--- src/rtl/ahb_arb_pkg.sv ---
// Shared AHB encodings and burst-length decode for the output-stage arbiter.
package ahb_arb_pkg;

  localparam int NUM_PORTS = 3;

  typedef enum logic [1:0] {
    HTRANS_IDLE   = 2'd0,
    HTRANS_BUSY   = 2'd1,
    HTRANS_NONSEQ = 2'd2,
    HTRANS_SEQ    = 2'd3
  } htrans_e;

  typedef enum logic [2:0] {
    HBURST_SINGLE = 3'd0,
    HBURST_INCR   = 3'd1,
    HBURST_WRAP4  = 3'd2,
    HBURST_INCR4  = 3'd3,
    HBURST_WRAP8  = 3'd4,
    HBURST_INCR8  = 3'd5,
    HBURST_WRAP16 = 3'd6,
    HBURST_INCR16 = 3'd7
  } hburst_e;

  // Beats still owed after the NONSEQ beat; undefined-length INCR owes none.
  function automatic logic [3:0] burst_len(input logic [2:0] hburst);
    logic [3:0] len;
    case (hburst_e'(hburst))
      HBURST_WRAP4,  HBURST_INCR4:  len = 4'd3;
      HBURST_WRAP8,  HBURST_INCR8:  len = 4'd7;
      HBURST_WRAP16, HBURST_INCR16: len = 4'd15;
      default:                      len = 4'd0;
    endcase
    return len;
  endfunction

endpackage

--- src/rtl/ahb_arb_beat_cnt.sv ---
// Tracks remaining beats of the owner's fixed-length burst and raises hold
// while the grant must not move (lock, BUSY, or beats still outstanding).
module ahb_arb_beat_cnt
  import ahb_arb_pkg::*;
(
  input  logic       HCLK,
  input  logic       HRESETn,
  input  logic       HREADYM,
  input  logic       HSELM,
  input  logic [1:0] HTRANSM,
  input  logic [2:0] HBURSTM,
  input  logic       HMASTLOCKM,
  output logic       hold_o
);

  logic [3:0] beat_cnt_q;
  logic [3:0] beat_cnt_d;

  always_comb begin
    beat_cnt_d = beat_cnt_q;
    if (HREADYM) begin
      if (!HSELM || (HTRANSM == HTRANS_IDLE)) begin
        beat_cnt_d = 4'd0;
      end else if (HTRANSM == HTRANS_NONSEQ) begin
        beat_cnt_d = burst_len(HBURSTM);
      end else if ((HTRANSM == HTRANS_SEQ) && (beat_cnt_q != 4'd0)) begin
        beat_cnt_d = beat_cnt_q - 4'd1;
      end
    end
  end

  // Judged on the count after the beat now being accepted, so the grant sticks
  // from the NONSEQ beat and is released on the edge that takes the last beat.
  assign hold_o = HMASTLOCKM
                | (HSELM && (HTRANSM == HTRANS_BUSY))
                | (beat_cnt_d != 4'd0);

  always_ff @(posedge HCLK or negedge HRESETn) begin
    if (!HRESETn) begin
      beat_cnt_q <= 4'd0;
    end else begin
      beat_cnt_q <= beat_cnt_d;
    end
  end

endmodule

--- src/rtl/ahb_out_stg_arb.sv ---
// AHB output-stage arbiter: registered grant of one of three input stages.
// Define AHB_ARB_ROUND_ROBIN_EN for round-robin; default is fixed priority 0>1>2.
module ahb_out_stg_arb
  import ahb_arb_pkg::*;
(
  input  logic       HCLK,
  input  logic       HRESETn,
  input  logic       req_port0,
  input  logic       req_port1,
  input  logic       req_port2,
  input  logic       HREADYM,
  input  logic       HSELM,
  input  logic [1:0] HTRANSM,
  input  logic [2:0] HBURSTM,
  input  logic       HMASTLOCKM,
  output logic [2:0] addr_in_port,
  output logic       no_port
);

  logic [NUM_PORTS-1:0] req_vec;
  logic                 any_req;
  logic                 hold;
  logic                 arb_point;
  logic [1:0]           winner;
  logic [1:0]           port_q, port_d;
  logic                 no_port_q, no_port_d;

  assign req_vec   = {req_port2, req_port1, req_port0};
  assign any_req   = |req_vec;
  assign arb_point = HREADYM && !hold;

  ahb_arb_beat_cnt u_beat_cnt (
    .HCLK       (HCLK),
    .HRESETn    (HRESETn),
    .HREADYM    (HREADYM),
    .HSELM      (HSELM),
    .HTRANSM    (HTRANSM),
    .HBURSTM    (HBURSTM),
    .HMASTLOCKM (HMASTLOCKM),
    .hold_o     (hold)
  );

`ifdef AHB_ARB_ROUND_ROBIN_EN
  logic [1:0] last_q, last_d;
  logic [1:0] rr_cand;
  logic       rr_found;

  // Walk 0->1->2->0 starting just after the last granted port.
  always_comb begin
    winner   = 2'd0;
    rr_found = 1'b0;
    rr_cand  = last_q;
    for (int k = 0; k < NUM_PORTS; k++) begin
      rr_cand = (rr_cand == 2'(NUM_PORTS - 1)) ? 2'd0 : rr_cand + 2'd1;
      if (req_vec[rr_cand] && !rr_found) begin
        winner   = rr_cand;
        rr_found = 1'b1;
      end
    end
  end
`else
  always_comb begin
    if (req_vec[0]) begin
      winner = 2'd0;
    end else if (req_vec[1]) begin
      winner = 2'd1;
    end else begin
      winner = 2'd2;
    end
  end
`endif

  // With no request the port index is kept so the data-phase mux stays put.
  always_comb begin
    port_d    = port_q;
    no_port_d = no_port_q;
`ifdef AHB_ARB_ROUND_ROBIN_EN
    last_d    = last_q;
`endif
    if (arb_point) begin
      if (any_req) begin
        port_d    = winner;
        no_port_d = 1'b0;
`ifdef AHB_ARB_ROUND_ROBIN_EN
        last_d    = winner;
`endif
      end else begin
        no_port_d = 1'b1;
      end
    end
  end

  always_ff @(posedge HCLK or negedge HRESETn) begin
    if (!HRESETn) begin
      port_q    <= 2'd0;
      no_port_q <= 1'b1;
`ifdef AHB_ARB_ROUND_ROBIN_EN
      last_q    <= 2'd2;
`endif
    end else begin
      port_q    <= port_d;
      no_port_q <= no_port_d;
`ifdef AHB_ARB_ROUND_ROBIN_EN
      last_q    <= last_d;
`endif
    end
  end

  assign addr_in_port = {1'b0, port_q};
  assign no_port      = no_port_q;

endmodule

--- config.mk ---
export PLATFORM = ihp-sg13g2
export DESIGN_NAME = ahb_out_stg_arb
export DESIGN_NICKNAME = d
export VERILOG_FILES = /design/src/rtl/ahb_arb_pkg.sv /design/src/rtl/ahb_arb_beat_cnt.sv /design/src/rtl/ahb_out_stg_arb.sv
export SDC_FILE = /design/constraint.sdc
export NUM_CORES = 1
export LEC_CHECK = 0
export ABC_AREA = 1
export CELL_PAD_IN_SITES_DETAIL_PLACEMENT = 1
export CELL_PAD_IN_SITES_GLOBAL_PLACEMENT = 1
export CORE_AREA = 20 20 83 86
export DETAILED_ROUTE_END_ITERATION = 10
export DIE_AREA = 0 0 103 106
export DONT_BUFFER_PORTS = 1
export PLACE_DENSITY_LB_ADDON = 0.05
export SLEW_MARGIN = 0
export SYNTH_ARGS = -nofsm -noshare
export SYNTH_HDL_FRONTEND = slang
export SYNTH_SLANG_ARGS = --single-unit
export TNS_END_PERCENT = 100
--- constraint.sdc ---
create_clock -name HCLK -period 3.6 [get_ports HCLK]
set_clock_uncertainty 0.2 [all_clocks]
set_input_delay 0.36 -clock HCLK [delete_from_list [all_inputs] [get_ports HCLK]]
set_output_delay 0.36 -clock HCLK [all_outputs]
set_load 0.02 [all_outputs]
==> summary.md <==
| Metric | Value |
|---|---|
| First-pass iteration count of the detailed router | `2` |
| Final hold vios | `0` |
| Routed via count | `439` |
| WP data required | `3.43 ns` |
| Warnings from Yosys | `1` |
| Total congestion overflow | `0` |
| DIE AREA | `10,900 um^2` |
| WS Path Type | `register to register` |
| 1st-iter DRT viols | `5` |
| Reg-to-reg critical path endpoint | `port_q[1]` |
| Antenna violations before repair | `0` |
| Final Critical Period | `1.40 ns` |
| Multi-input gate area | `499 um^2` |
| CP startpoint kind | `register` |
| Post-CTS Resized | `0` |
| Crit. Startpoint | `u_beat_cnt.beat_cnt_q[0]` |
| Share of cells above drive strength 1 | `25.9%` |
| # Taps | `0` |
| CTS Root Buffer Type | `buf_2` |
| Worst Path Arrival | `1.23 ns` |
| Busiest grt layer | `Metal2` |
| Post-Layout Cell Count | `81` |
| DR WL Metal3 | `986 um` |
| DRT Metal2 WL | `908 um` |
| Drt via density | `5.42` |
| Core area | `3770 um^2` |
| Top FF cell, synth | `dfrbpq_1` |
| Cells after synthesis | `78` |
| Hpwl dp | `1630 um` |
| N_diodes | `0` |
| Initial Util | `25.1%` |
| Post-Syn Nets | `91` |
| Drt total wl | `1900 um` |
| Critical Path End Type | `register` |
| Cell row count | `16` |
| Seq/Total Area, Yosys | `36.1%` |
| FF-to-FF path depth | `10` |
| Clk Latency, worst-skew pair | `0.14 ns` |
| Metal4 GRT Util | `0%` |
| Clk slew on worst S/H paths | `0.04 ns` |
| Crit share post-route | `38.8%` |
| Cell taking the most area after synthesis | `dfrbpq_1` |
| Critical Path Fanout Max | `4` |
| Worst-Margin Slew | `0.143 ns` |
| Gp weighted congestion | `0.500` |
| Chip Width | `103 um` |
| Most frequent cell after synthesis | `nand2_1` |
| Metal2 Use GR | `5.66%` |
| DR DRC count | `0` |
| Max-fanout violation count | `0` |
| Crit path to | `port_q[1]` |
| Synthesized area | `949 um^2` |
| CTS Buf Count | `3` |
| Port Buffers | `0` |
| Final net count | `95` |
| DR WL Metal4 | `0 um` |
| RSZ-0062 raised after global routing | `no` |
| Yosys top cell area share | `36.1%` |
| Fmax | `715 MHz` |
| Total global-route track usage | `2.60%` |
| Post-route ant nets | `0` |
| Top cells by count, synth | `19 x nand2_1, 9 x inv_1, 7 x dfrbpq_1, 7 x nand2_2` |
| Setup Fix Bufs, Post-CTS | `0` |
| Filler cell count | `299` |
| Max_cap viols | `0` |
| Worst reg2reg startpoint | `u_beat_cnt.beat_cnt_q[0]` |
| Largest net degree at the start of global routing | `8` |
| Die Ht | `106 um` |
| Reg2reg setup slack | `2.20 ns` |
| Final setup TNS | `0 ns` |
| Peak VDD IR | `1510 uV` |
| Worst min-delay path category | `input port to register` |
| Pre-CTS setup slack | `2.04 ns` |
| Vias in the first global route | `507` |
| Largest cells by area after synthesis | `dfrbpq_1 36%, nand2_1 15%, nand2_2 8.0%` |
| #FFs+latches synth | `7` |
| Status | `finished, final reports clean` |
| CTS tree | `built` |
| Max-slew violation count | `0` |
| CTS max path bufs | `2` |
| Clk sinks | `7` |
| Lkg Pwr | `169 nW` |
| Avg Inst Size Synth | `12.2 um^2` |
| # setup viols final | `0` |
| Hold buffers post-CTS | `0` |
| Worst Slack Setup Final | `2.20 ns` |
| Metal3 usage in global routing | `4.84%` |
| Pwr/cell area | `191 nW/um^2` |
| Htree depth | `1` |
| Cell total after placement | `77` |
| Boundary Pins | `17` |
| Max_slew headroom | `94.3%` |
| Synth unique cells | `20` |
| Wirelength per Cell | `23.4 um` |
| Register Area | `343 um^2` |
| First-pass GRT wire length | `3050 um` |
| Synth-to-layout area growth | `2.68%` |
-- state kept, by name (all words and copies together), names as in the netlist --
register               count
port_q                     2
u_beat_cnt.beat_cnt_q      4
no_port                    1
-- power breakdown --
group          internal, mW  switching [mW]  total (mW)
sequential            0.118         0.00609       0.124
clock                0.0172          0.0168      0.0342
combinational        0.0104          0.0180      0.0284
-- final cells by class --
class,instances,area share [%]
Clock buffer,3,2.79
Clock inverter,1,0.559
Inverter,13,9.50
Multi-Input combinational cell,56,51.2
Sequential cell,7,35.2
Tie cell,1,0.745
-- how the worst min path moves through the flow --
stage,from,endpoint,slack (ns),depth (start not counted)
finish,HREADYM,u_beat_cnt.beat_cnt_q[3],0.09,1
CTS,HREADYM,u_beat_cnt.beat_cnt_q[3],0.09,1
global route,HREADYM,u_beat_cnt.beat_cnt_q[3],0.08,1
global placement,u_beat_cnt.beat_cnt_q[1],u_beat_cnt.beat_cnt_q[1],0.12,2
detailed placement,u_beat_cnt.beat_cnt_q[1],u_beat_cnt.beat_cnt_q[1],0.12,2
floorplan,u_beat_cnt.beat_cnt_q[1],u_beat_cnt.beat_cnt_q[1],0.09,2
-- stage by stage --
step | area, um^2 | hold slack (ns) | utilization (%) | total power, mW
detailed placement | 942 | 0.123 | 25.0 | 0.155
CTS | 974 | 0.0936 | 25.8 | 0.190
finish | 974 | 0.0947 | 25.8 | 0.187
global placement | 942 | 0.122 | 25.0 | 0.155
global route | 974 | 0.0790 | 25.8 | 0.198
floorplan | 949 | 0.0881 | - | 0.148
-- layout by cell type (no fill, tap or decap), drive strengths merged, types with 2 or more instances in the layout --
master,instances
nand2,26
inv,14
nor2,12
dfrbpq,7
nand3,6
nand2b,3
buf,3
o21ai,2
nand4,2
a21oi,2
-- critical path: stages, from the launching register on --
cell,delay [ns]
dfrbpq_1,0.21
nor2_2,0.10
nand3_1,0.13
nand2_1,0.09
nor2b_1,0.05
nor2_2,0.05
nand2_2,0.06
a21oi_2,0.11
nand3_1,0.17
nand2_1,0.06
nand2_1,0.04
-- routing by layer --
metal | up-vias | part of all wire, %
Metal1 | 247 | -
Metal2 | 192 | 48
Metal3 | 0 | 52
Metal4 | 0 | 0
Metal5 | - | 0
-- cell families (layout without fill, tap and decap cells) --
kind of cell    after synthesis  count (layout)  synth area share (%)
compound gates                4               4                  4.40
other cells                   1               1                 0.765
simple gates                 52              52                  48.2
flops                         7               7                  36.1
buf+inv                      14              17                  10.5
Note: power is estimated with default switching activity, not from simulation.
